[src/rtl/pipe_mux_skid.sv]
// -----------------------------------------------------------------------------
// pipe_mux_skid
//
// NUM_IN-way, WIDTH-bit selector feeding a registered valid/ready output stage
// with a one-entry skid buffer. Each accepted transfer selects one input. The
// result and an out-of-range flag are registered and held until the consumer
// takes them. This lets the selector sit on back-pressured paths such as
// operand forwarding into a stalled execute stage.
//
// Parameters
//   WIDTH      data width of each input and of the output
//   NUM_IN     number of inputs (>= 2)
//
// Ports
//   clk        rising-edge clock
//   rst_n      asynchronous active-low reset
//   in_data    flattened inputs, input i at bits [i*WIDTH +: WIDTH]
//   in_sel     select index
//   in_valid   producer offers a transfer
//   in_ready   block can accept (register output)
//   out_data   selected data (register output)
//   out_err    captured select was >= NUM_IN (register output)
//   out_valid  out_data/out_err hold a transfer (register output)
//   out_ready  consumer accepts
//   flush      synchronous discard of all held transfers
//   stat_cnt   saturating count of output fires (only with the macro below)
//
// Build option
//   PIPE_MUX_SKID_STAT_EN  when defined, adds the 16-bit stat_cnt output. The
//                          counter is cleared by reset and by flush.
// -----------------------------------------------------------------------------
module pipe_mux_skid #(
   parameter int WIDTH  = 32,
   parameter int NUM_IN = 4
) (
   input  logic                    clk,
   input  logic                    rst_n,
   input  logic [NUM_IN*WIDTH-1:0] in_data,
   input  logic [$clog2(NUM_IN)-1:0] in_sel,
   input  logic                    in_valid,
   output logic                    in_ready,
   output logic [WIDTH-1:0]        out_data,
   output logic                    out_err,
   output logic                    out_valid,
   input  logic                    out_ready,
   input  logic                    flush
`ifdef PIPE_MUX_SKID_STAT_EN
   ,
   output logic [15:0]             stat_cnt
`endif
);

   localparam int SEL_W = $clog2(NUM_IN);

   // EMPTY: nothing held. BUSY: main register holds a transfer.
   // FULL: main and skid registers both hold a transfer.
   typedef enum logic [1:0] {
      EMPTY = 2'd0,
      BUSY  = 2'd1,
      FULL  = 2'd2
   } state_t;

   state_t           state;
   logic [WIDTH-1:0] skid_data;
   logic             skid_err;

   logic [WIDTH-1:0] sel_data;
   logic             sel_err;
   logic             in_fire;
   logic             out_fire;

   assign in_fire  = in_valid & in_ready;
   assign out_fire = out_valid & out_ready;

   // The selector defaults to the last input and flags an error. Any
   // in-range index then overrides that default, which gives the legacy
   // default-to-last behaviour for indices >= NUM_IN.
   // NOTE: assign every always_comb output before any branch or loop. A path
   // that leaves a signal unassigned infers a latch.
   always_comb begin
      sel_data = in_data[(NUM_IN-1)*WIDTH +: WIDTH];
      sel_err  = 1'b1;
      for (int i = 0; i < NUM_IN; i++) begin
         if (in_sel == SEL_W'(i)) begin
            sel_data = in_data[i*WIDTH +: WIDTH];
            sel_err  = 1'b0;
         end
      end
   end

   // Control, output and skid registers share one process. Each transition
   // updates in_ready together with the state, so in_ready always equals
   // (state != FULL) and no output depends combinationally on an input.
   // NOTE: clocked state uses non-blocking assignments only. Every register
   // then samples its pre-edge value, whatever the order of the statements.
   // NOTE: the skid register is reset along with the main register. An
   // idle block therefore holds no stale data after reset.
   always_ff @(posedge clk or negedge rst_n) begin
      if (!rst_n) begin
         state     <= EMPTY;
         out_valid <= 1'b0;
         out_data  <= '0;
         out_err   <= 1'b0;
         skid_data <= '0;
         skid_err  <= 1'b0;
         in_ready  <= 1'b1;
      end else if (flush) begin
         // Flush wins over any fire in the same cycle. A transfer offered in
         // this cycle is dropped. The data registers keep stale values that
         // no consumer may look at while out_valid is low.
         state     <= EMPTY;
         out_valid <= 1'b0;
         in_ready  <= 1'b1;
      end else begin
         case (state)
            EMPTY: begin
               if (in_fire) begin
                  out_data  <= sel_data;
                  out_err   <= sel_err;
                  out_valid <= 1'b1;
                  state     <= BUSY;
               end
            end
            BUSY: begin
               if (in_fire && out_ready) begin
                  // Pass-through: the old transfer leaves and the new one
                  // replaces it in the same cycle.
                  out_data <= sel_data;
                  out_err  <= sel_err;
               end else if (in_fire) begin
                  // Consumer stalled: park the new transfer in the skid slot.
                  skid_data <= sel_data;
                  skid_err  <= sel_err;
                  state     <= FULL;
                  in_ready  <= 1'b0;
               end else if (out_ready) begin
                  out_valid <= 1'b0;
                  state     <= EMPTY;
               end
            end
            FULL: begin
               // in_ready is low here, so only the output side can move.
               if (out_ready) begin
                  out_data <= skid_data;
                  out_err  <= skid_err;
                  state    <= BUSY;
                  in_ready <= 1'b1;
               end
            end
            default: begin
               state     <= EMPTY;
               out_valid <= 1'b0;
               in_ready  <= 1'b1;
            end
         endcase
      end
   end

`ifdef PIPE_MUX_SKID_STAT_EN
   // Counts output fires. The count saturates rather than wraps, so a long
   // run never reads back as a small number.
   always_ff @(posedge clk or negedge rst_n) begin
      if (!rst_n) begin
         stat_cnt <= '0;
      end else if (flush) begin
         stat_cnt <= '0;
      end else if (out_fire && (stat_cnt != 16'hFFFF)) begin
         stat_cnt <= stat_cnt + 16'd1;
      end
   end
`endif

   // A stalled output must not change under the consumer.
   a_out_stable : assert property (@(posedge clk) disable iff (!rst_n)
      (out_valid && !out_ready && !flush) |=>
         (out_valid && $stable(out_data) && $stable(out_err)));

   // out_fire is used only by the counter and is otherwise unused.
   logic unused_ok;
   assign unused_ok = out_fire;

endmodule

[config.mk]
export PLATFORM = ihp-sg13g2
export DESIGN_NAME = pipe_mux_skid
export DESIGN_NICKNAME = d
export VERILOG_FILES = /design/src/rtl/pipe_mux_skid.sv
export SDC_FILE = /design/constraint.sdc
export NUM_CORES = 1
export LEC_CHECK = 0
export ABC_AREA = 0
export BUFFER_PORTS_ARGS = -buffer_cell sg13g2_buf_2
export CAP_MARGIN = 20
export CORE_AREA = 22 22 150 153
export DETAILED_ROUTE_END_ITERATION = 10
export DIE_AREA = 0 0 172 175
export GPL_TIMING_DRIVEN = 0
export PLACE_DENSITY = 0.83
export SYNTH_ARGS = -nofsm -noshare
export SYNTH_HDL_FRONTEND = slang
export SYNTH_SLANG_ARGS = --single-unit
[constraint.sdc]
create_clock -name clk -period 2.35 [get_ports clk]
set_input_delay 0.47 -clock clk [delete_from_list [all_inputs] [get_ports clk]]
set_output_delay 0.47 -clock clk [all_outputs]
set_load 0.1 [all_outputs]
==> results.yml, run 1 <==
run_status:
  outcome: "complete, but fails checks"
  violations: "fanout limit"
place:
  placed_cells: 707
  post-dp-hpwl_um: 19600
  port_buffers: 168
  place_congestion: 0.574
critical_path:
  crit_chain: "buf_8, nor2b_2, nand2_1, a21oi_2, buf_8, buf_8, buf_1, mux2_1"
  criticalPathCategory: "flop to flop"
  cp.required_ns: 2.56
  critPathArrivalTime_ns: 1.61
  rr_worst_depth: 8
  slowest_stage: "buf_1"
  cp-end-kind: "flop"
  worstPathMaxFanout: 8
  critPathMostFrequentCell: "buf_8"
  worstReg2RegStart: "state[1]"
  crit_path_start: "state[1]"
  start_kind: "flop"
  rrSetupSlack_ns: 0.95
  r2r-end: "out_data[0]"
  cpPeakStageDelay_ns: 0.22
timing:
  finalCritPeriodShare: 0.594
  tightest_slew_ns: 0.270
  slew_violations: 0
  max_freq_mhz: 716
  fin_skew_ns: 0.00540
  setup_viol_count_final: 0
  finalHoldViolations: 0
  layout_min_cycle_time_ns: 1.40
  finalSetupTns_ns: 0
  rsz0062_at_grt: "no"
  slew_headroom: 0.892
  fanout_violations: 1
cts:
  clk_latency_ns: 0.33
  cts_hold_buf: 0
  h-tree-depth: 4
  cts_resized: 0
  cts_tree: "built"
  cts_setup_buffers: 0
  clockBufferDepth: 2
  cts_buffers: 17
  clkTransAtPathRegs_ns: 0.03
  clock-root-buffer: "buf_4"
  clock_sinks: 69
job:
  drv_cap: 0
layout:
  fillers: 856
  multi_input_area_mm2: 0.00409
  regArea_mm2: 0.00338
  nets: 861
  final_util: 0.632
  instances_no_fill: 735
  syn2layout_area_growth_pct: 28.7
  final_layout_size_suffix_gt1_frac: 0.302
  diodes: 0
power:
  vdd_ir_drop_max_mv: 6.63
  p_per_area_mw_per_mm2: 407
  p_leak_uw: 0.452
synth:
  synthTopCellsByCount: "dfrbpq_1, nor2b_1, nor2_1, o21ai_1, mux2_1"
  ys_seq_area_frac: 0.419
  ys_types: 23
  synth_area_leaders: "dfrbpq_1, mux2_1, nor2b_1"
  synth_fp_nets: 627
  syn_area_per_cell_um2: 16.4
  synth_top_area_share: 0.419
  ys_dominant_reg_cell: "dfrbpq_1"
  synth_most_common_cell: "dfrbpq_1"
  ys_warn_count: 1
  syn_inst: 492
  yosysTopAreaCell: "dfrbpq_1"
  ys_ff_latch: 69
  synth_area_mm2: 0.00806
floorplanning:
  dieWidth_um: 172
  die_h_um: 175
  die_area_mm2: 0.0301
  core_mm2: 0.0164
  boundaryPins: 170
  rows: 34
  tap_cells: 0
  start_util: 0.491
worst_hold_path:
  hp-class: "input port to flop"
  hold_start: "flush"
  worstHoldEndpoint: "out_valid"
  hold_path_depth: 2
global_route:
  grt.total_usage: 0.105
  antenna_found_initial: 0
  grt_pass1_vias: 4725
  grt_pass1_wl_um: 34600
  grt_max_degree: 17
  overflow: 0
routing:
  ant_nets: 0
  wl_per_cell_um: 31.9
  wirelength_um: 23500
  vias: 4577
  drc: 0
  drt_iter0_drc: 271
  dr.pass1.iters: 4
  drt-vias-per-instance: 6.23
## kinds of logic after synthesis
kind of cell,share of synthesized area
mux,0.144
xor+xnor,0.00180
buf+inv,0.0734
simple gates,0.188
compound gates,0.174
flops,0.419
## through the flow
step                      cell area, um2  setup slack, ns  power, uW  hold WS [ns]
after floorplan                     8060             1.13       3000         0.298
after global placement              9580            0.779       3300         0.267
after detailed placement            9920            0.615       3350         0.288
after CTS                          10400            0.932       4230         0.280
after global routing               10400            0.840       4360         0.271
final                              10400            0.953       4220         0.291
## worst max path at each step
stage / end / cells after the start
after global placement: out_data[10] / 1
after floorplan: out_data[0] / 6
after CTS: out_data[0] / 8
final: out_data[0] / 8
after detailed placement: out_data[15] / 7
after global routing: out_data[10] / 8
## registers in the layout, indices dropped and copies added, names as in the netlist
register	cells
skid_data	32
out_valid	1
state	2
out_err	1
out_data	32
in_ready	1
## power by group
group / switching [uW] / internal [uW]
Combinational: 808 / 418
Clock: 347 / 527
Sequential: 109 / 2010
Total: 1260 / 2950
## area by class of cell
| type | instances | area share |
|---|---|---|
| buffer | 42 | 0.0554 |
| timing repair buffer | 215 | 0.180 |
| sequential | 69 | 0.326 |
| clock buffer | 17 | 0.0378 |
| multi-input combinational | 378 | 0.394 |
| clock inverter | 11 | 0.00577 |
| inverter | 3 | 0.00157 |
## critical path: cells and delay by family (launching register included)
kind / cells / cell delay [ns]
AND/OR/NAND/NOR: 2 / 0.26
multiplexers: 1 / 0.22
flip-flops: 1 / 0.20
AO/OA/AOI/OAI: 1 / 0.09
buffers and inverters: 4 / 0.50
## routing by layer
metal	wire (um)	track usage	up-vias
Metal1	-	-	2259
Metal2	11900	0.266	2122
Metal3	10400	0.164	194
Metal4	1110	0.00240	2
Metal5	17	0	-
## placed cells by master, fill, tap and decap left out
cell type,netlist,layout
buf_2,19,187
dfrbpq_1,69,69
nor2b_1,68,68
o21ai_1,67,67
nor2_1,67,67
mux2_1,64,64
buf_1,9,56
and2_1,33,33
a21oi_1,32,32
a221oi_1,32,32
buf_8,8,24
inv_1,3,14
buf_4,4,5
nand2b_1,3,3
nand2_1,3,3
nor2b_2,2,2
buf_16,2,2
a22oi_1,2,2
nand4_1,1,1
nor2_2,1,1
or4_1,1,1
a21oi_2,1,1
xnor2_1,1,1
Power figures use the tool's default switching activity.
==> inputs of run 2 (changes only) <==
--- a/config.mk
+++ b/config.mk
@@ -8,11 +8,11 @@
 export ABC_AREA = 0
 export BUFFER_PORTS_ARGS = -buffer_cell sg13g2_buf_2
 export CAP_MARGIN = 20
-export CORE_AREA = 22 22 150 153
+export CORE_AREA = 22 22 154 157
 export DETAILED_ROUTE_END_ITERATION = 10
-export DIE_AREA = 0 0 172 175
+export DIE_AREA = 0 0 176 179
 export GPL_TIMING_DRIVEN = 0
-export PLACE_DENSITY = 0.83
+export PLACE_DENSITY = 0.82
 export SYNTH_ARGS = -nofsm -noshare
 export SYNTH_HDL_FRONTEND = slang
 export SYNTH_SLANG_ARGS = --single-unit
==> constraint.sdc (replaced) <==
create_clock -name clk -period 1.2 [get_ports clk]
set_input_delay 0.24 -clock clk [delete_from_list [all_inputs] [get_ports clk]]
set_output_delay 0.24 -clock clk [all_outputs]
set_load 0.1 [all_outputs]
==> results.yml, run 2 (synthesis gave the netlist of run 1 again) <==
power:
  total_power_uw: 8320
  vdd_ir_drop_max_mv: 15.1
  p_leak_uw: 0.500
  p_per_area_mw_per_mm2: 779
job:
  drv_cap: 0
routing:
  vias: 4619
  drc: 0
  wl_per_cell_um: 32.5
  wirelength_um: 24200
  drt_iter0_drc: 322
  ant_nets: 0
  dr.pass1.iters: 5
  drt-vias-per-instance: 6.20
global_route:
  antenna_found_initial: 0
  grt.total_usage: 0.102
  grt_pass1_vias: 4695
  overflow: 0
  grt_pass1_wl_um: 34700
  grt_max_degree: 17
cts:
  clock-root-buffer: "buf_4"
  cts_tree: "built"
  clk_latency_ns: 0.33
  h-tree-depth: 4
  clkTransAtPathRegs_ns: 0.03
  clockBufferDepth: 2
  cts_buffers: 17
  clock_sinks: 69
floorplanning:
  dieWidth_um: 176
  die_area_mm2: 0.0315
  die_h_um: 179
  boundaryPins: 170
  start_util: 0.463
  rows: 35
  core_mm2: 0.0174
  tap_cells: 0
critical_path:
  worstReg2RegStart: "state[0]"
  critPathArrivalTime_ns: 1.41
  cp-end-kind: "flop"
  crit_path_start: "state[0]"
  criticalPathCategory: "flop to flop"
  start_kind: "flop"
  cp.required_ns: 1.42
  worstPathMaxFanout: 8
layout:
  final_layout_size_suffix_gt1_frac: 0.318
  layout_commonest_cell: "buf_2"
  instances_no_fill: 745
  final_cell_area_mm2: 0.0107
  top_regs: "out_data (32), skid_data (32), state (2)"
  diodes: 0
  nets: 871
  syn2layout_area_growth_pct: 32.4
  mostFrequentLayoutCells: "buf_2, nor2b_1, o21ai_1, nor2_1, dfrbpq_1"
  fillers: 929
timing:
  layout_min_cycle_time_ns: 1.20
  slew_headroom: 0.899
  fanout_violations: 1
  finalCritPeriodShare: 0.998
  max_freq_mhz: 835
  finalHoldViolations: 0
  setup_viol_count_final: 0
  slew_violations: 0
  fin_ws_ns: 0.00246
  rsz0062_at_grt: "yes"
  fin_skew_ns: 0.00299
  tightest_slew_ns: 0.252
run_status:
  violations: "fanout limit"
  outcome: "complete, but fails checks"
place:
  placed_cell_area_mm2: 0.00993
  place_congestion: 0.622
  placed_cells: 708
  port_buffers: 168
  dp_slack_ns: -0.300
  post-dp-hpwl_um: 19800
worst_hold_path:
  hp-class: "input port to flop"
  hold_start: "flush"
==> run 2: cell types whose count changed in the layout (fill, tap and decap cells not counted) <==
cell	delta
dfrbpq_1	-2
dfrbpq_2	+2
buf_16	+4
buf_4	+4
buf_1	-3
buf_8	+2
buf_2	+3
==> run 2: layout make-up <==
cell class | count | area, um2 | area share
Multi-Input combinational cell | 378 | 4090 | 0.383
Sequential cell | 69 | 3380 | 0.317
Timing Repair Buffer | 228 | 2180 | 0.204
Buffer | 39 | 557 | 0.0522
Clock buffer | 17 | 392 | 0.0367
Clock inverter | 11 | 59.9 | 0.00561
Inverter | 3 | 16.3 | 0.00153
==> run 2: layer usage <==
metal	wire length [um]	global-route usage	vias up
Metal5	2	0	-
Metal4	1200	0.00488	2
Metal3	10300	0.154	182
Metal2	12700	0.263	2152
Metal1	-	-	2283
==> run 2: final timing paths <==
path	cells after the start	slack, ns	endpoint
setup / recovery	8	0.002	out_data[25]
min in group asynchronous	3	0.44	state[0]
setup reg to reg	8	0.002	out_data[25]
max in group asynchronous	5	0.15	out_data[30]
hold / removal	2	0.06	out_valid
hold reg to reg	1	0.27	out_err
==> run 2: metrics by stage <==
stage                     setup TNS (ns)  hold WS, ns   util
after floorplan                        0        0.293      -
after global placement             -8.21        0.267  0.551
after detailed placement          -13.55        0.264  0.571
after CTS                              0       0.0451  0.603
after global routing              -0.149       0.0311  0.613
final                                  0       0.0624  0.613
==> run 2: critical path, cell delays in order, from the launching register on <==
cell      delay [ns]
dfrbpq_2        0.21
nand2b_1        0.12
buf_8           0.10
and2_1          0.09
buf_8           0.09
buf_16          0.08
buf_16          0.08
a221oi_1        0.18
mux2_1          0.13
==> run 2: where the power goes <==
group	switching (uW)	internal, uW	total (uW)
clock network	673	1030	1700
logic	1590	861	2450
registers	223	3940	4160
total	2490	5830	8320
==> run 2: repair_timing <==
item / CTS / global route
hold buffers: 0 / 0
gates resized for setup: 26 / 15
setup buffers: 3 / 9
endpoints found under the setup margin: 55 / 47
pin swaps: 5 / 11
==> inputs of run 3 (changes only) <==
==> config.mk (replaced) <==
export PLATFORM = ihp-sg13g2
export DESIGN_NAME = pipe_mux_skid
export DESIGN_NICKNAME = d
export VERILOG_FILES = /design/src/rtl/pipe_mux_skid.sv
export SDC_FILE = /design/constraint.sdc
export NUM_CORES = 1
export LEC_CHECK = 0
export ABC_AREA = 0
export CAP_MARGIN = 20
export CORE_AREA = 22 22 150 153
export CTS_CLUSTER_DIAMETER = 80
export DETAILED_ROUTE_END_ITERATION = 10
export DIE_AREA = 0 0 172 175
export DONT_BUFFER_PORTS = 1
export GPL_TIMING_DRIVEN = 0
export PLACE_DENSITY = 0.73
export SYNTH_ARGS = -nofsm -noshare
export SYNTH_HDL_FRONTEND = slang
export SYNTH_SLANG_ARGS = --single-unit
==> results.yml, run 3 (synthesis gave the netlist of run 1 again) <==
run_status:
  outcome: "complete, but fails checks"
  violations: "fanout limit, setup timing"
routing:
  wl_metal3_um: 10300
  drt_iter0_drc: 236
  wirelength_um: 22300
  drt-vias-per-instance: 7.00
  drc: 0
  wl_per_cell_um: 38.9
  vias: 4020
  routed-wl-metal4_um: 910
  dr.pass1.iters: 4
  ant_nets: 0
  wl_metal2_um: 11000
layout:
  final_layout_size_suffix_gt1_frac: 0.124
  syn2layout_area_growth_pct: 15.9
  final_util: 0.569
  top_regs: "out_data (32), skid_data (32), state (2)"
  mostFrequentLayoutCells: "dfrbpq_1, nor2b_1, o21ai_1, nor2_1, mux2_1"
  diodes: 0
  nets: 700
  layout_commonest_cell: "dfrbpq_1"
cts:
  cts_buffers: 17
  clockBufferDepth: 2
  cts_tree: "built"
  clock-root-buffer: "buf_4"
  h-tree-depth: 4
  clock_sinks: 69
  clkTransAtPathRegs_ns: 0.03
  clk_latency_ns: 0.34
critical_path:
  cpPeakStageDelay_ns: 0.18
  cp_num_buf_inv: 5
  critPathArrivalTime_ns: 1.43
  cp-end-kind: "flop"
  worstPathMaxFanout: 8
  crit_family: "buffers and inverters"
  criticalPathCategory: "flop to flop"
  critPathMostFrequentCell: "buf_8"
  slowest_stage: "dfrbpq_1"
  cp.required_ns: 1.42
  start_kind: "flop"
  crit_chain: "buf_8, nand2b_1, buf_8, and2_1, buf_8, buf_16, buf_16, a221oi_1, mux2_1"
power:
  sw_frac_of_total: 0.298
  p_leak_uw: 0.509
  vdd_ir_drop_max_mv: 10.4
  p_per_area_mw_per_mm2: 857
  p_seq_frac: 0.651
  pwr-share-clk: 0.216
  combPwrFrac: 0.133
  p_switching_uw: 2390
  internal_power_uw: 5610
place:
  post-dp-hpwl_um: 18100
  dp_slack_ns: -0.322
  place_congestion: 0.583
  port_buffers: 0
floorplanning:
  boundaryPins: 170
  die_h_um: 175
  start_util: 0.491
  rows: 34
  tap_cells: 0
  core_mm2: 0.0164
  die_area_mm2: 0.0301
  dieWidth_um: 172
global_route:
  use_metal3: 0.161
  grt.total_usage: 0.0986
  top_usage_layer: "Metal2"
  overflow: 0
  grtUsagemetal4: 0.00240
  use_metal2: 0.235
  grt_pass1_wl_um: 31800
  grt_max_degree: 70
  antenna_found_initial: 0
  grt_pass1_vias: 4045
timing:
  slew_violations: 0
  fin_skew_ns: 0.00557
  fanout_violations: 1
  slew_headroom: 0.811
  fin_ws_ns: -0.0158
  finalCritPeriodShare: 1.01
  tightest_slew_ns: 0.474
  finalHoldViolations: 0
  rsz0062_at_grt: "yes"
  layout_min_cycle_time_ns: 1.22
  setup_viol_count_final: 7
  holdWs_ns: 0.00901
  max_freq_mhz: 823
job:
  drv_cap: 0
worst_hold_path:
  hp-class: "input port to async pin"
-- run 3: cell types whose count changed in the layout (fill, tap and decap cells not counted), moves of 2 or more --
| cell | before | now |
|---|---|---|
| dfrbpq_2 | 2 | 0 |
| dlygate4sd3_1 | 0 | 2 |
| dfrbpq_1 | 67 | 69 |
| buf_1 | 53 | 45 |
| buf_16 | 6 | 11 |
| buf_2 | 190 | 19 |
-- run 3: routing by layer --
metal	share of wire	vias to the layer above
Metal1	-	1942
Metal2	0.49	1890
Metal3	0.46	180
Metal4	0.041	8
Metal5	0.0056	-
-- run 3: area by class of cell --
type,count,area [um2]
Multi-Input combinational cell,378,4090
Timing Repair Buffer,54,728
Sequential cell,69,3380
Clock inverter,11,59.9
Buffer,42,670
Inverter,3,21.8
Fill cell,897,7070
Clock buffer,17,392
-- run 3: timing repair --
item / in CTS / in global routing
setup buffers: 0 / 16
endpoints found under the hold margin: 3 / 3
endpoints found under the setup margin: 60 / 55
pin swaps: 11 / 16
hold buffers: 1 / 1
resized for setup: 26 / 24
-- run 3: power groups by stage --
stage / Combinational [uW] / Clock (uW) / Sequential [uW]
after floorplan: 759 / 0 / 5120
after global placement: 875 / 0 / 5230
after detailed placement: 951 / 0 / 5240
after CTS: 971 / 1740 / 5220
after global routing: 1150 / 1830 / 5260
final: 1060 / 1730 / 5210
-- run 3: final timing paths --
check / slack (ns) / depth (start not counted) / endpoint / startpoint
worst max-delay path: -0.02 / 9 / out_data[26] / state[0]
worst min-delay path: 0.009 / 0 / skid_data[8] / rst_n
worst max register to register: -0.02 / 9 / out_data[26] / state[0]
worst min register to register: 0.32 / 1 / skid_data[26] / skid_data[26]
max in group asynchronous: 0.74 / 1 / skid_data[10] / rst_n
min in group clk: 0.06 / 3 / state[1] / out_ready
-- run 3: per-stage QoR --
| step | cell area [um2] | instances | TNS, ns | power, uW |
|---|---|---|---|---|
| 6_report | 9340 | 574 | -0.0702 | 8000 |
| 5_1_grt | 9340 | 574 | -1.49 | 8240 |
| 4_1_cts | 8880 | 556 | -0.314 | 7930 |
| 3_5_place_dp | 8310 | 527 | -15.10 | 6190 |
| 3_3_place_gp | 8060 | 492 | -2.75 | 6110 |
| 2_1_floorplan | 8060 | 492 | 0 | 5880 |
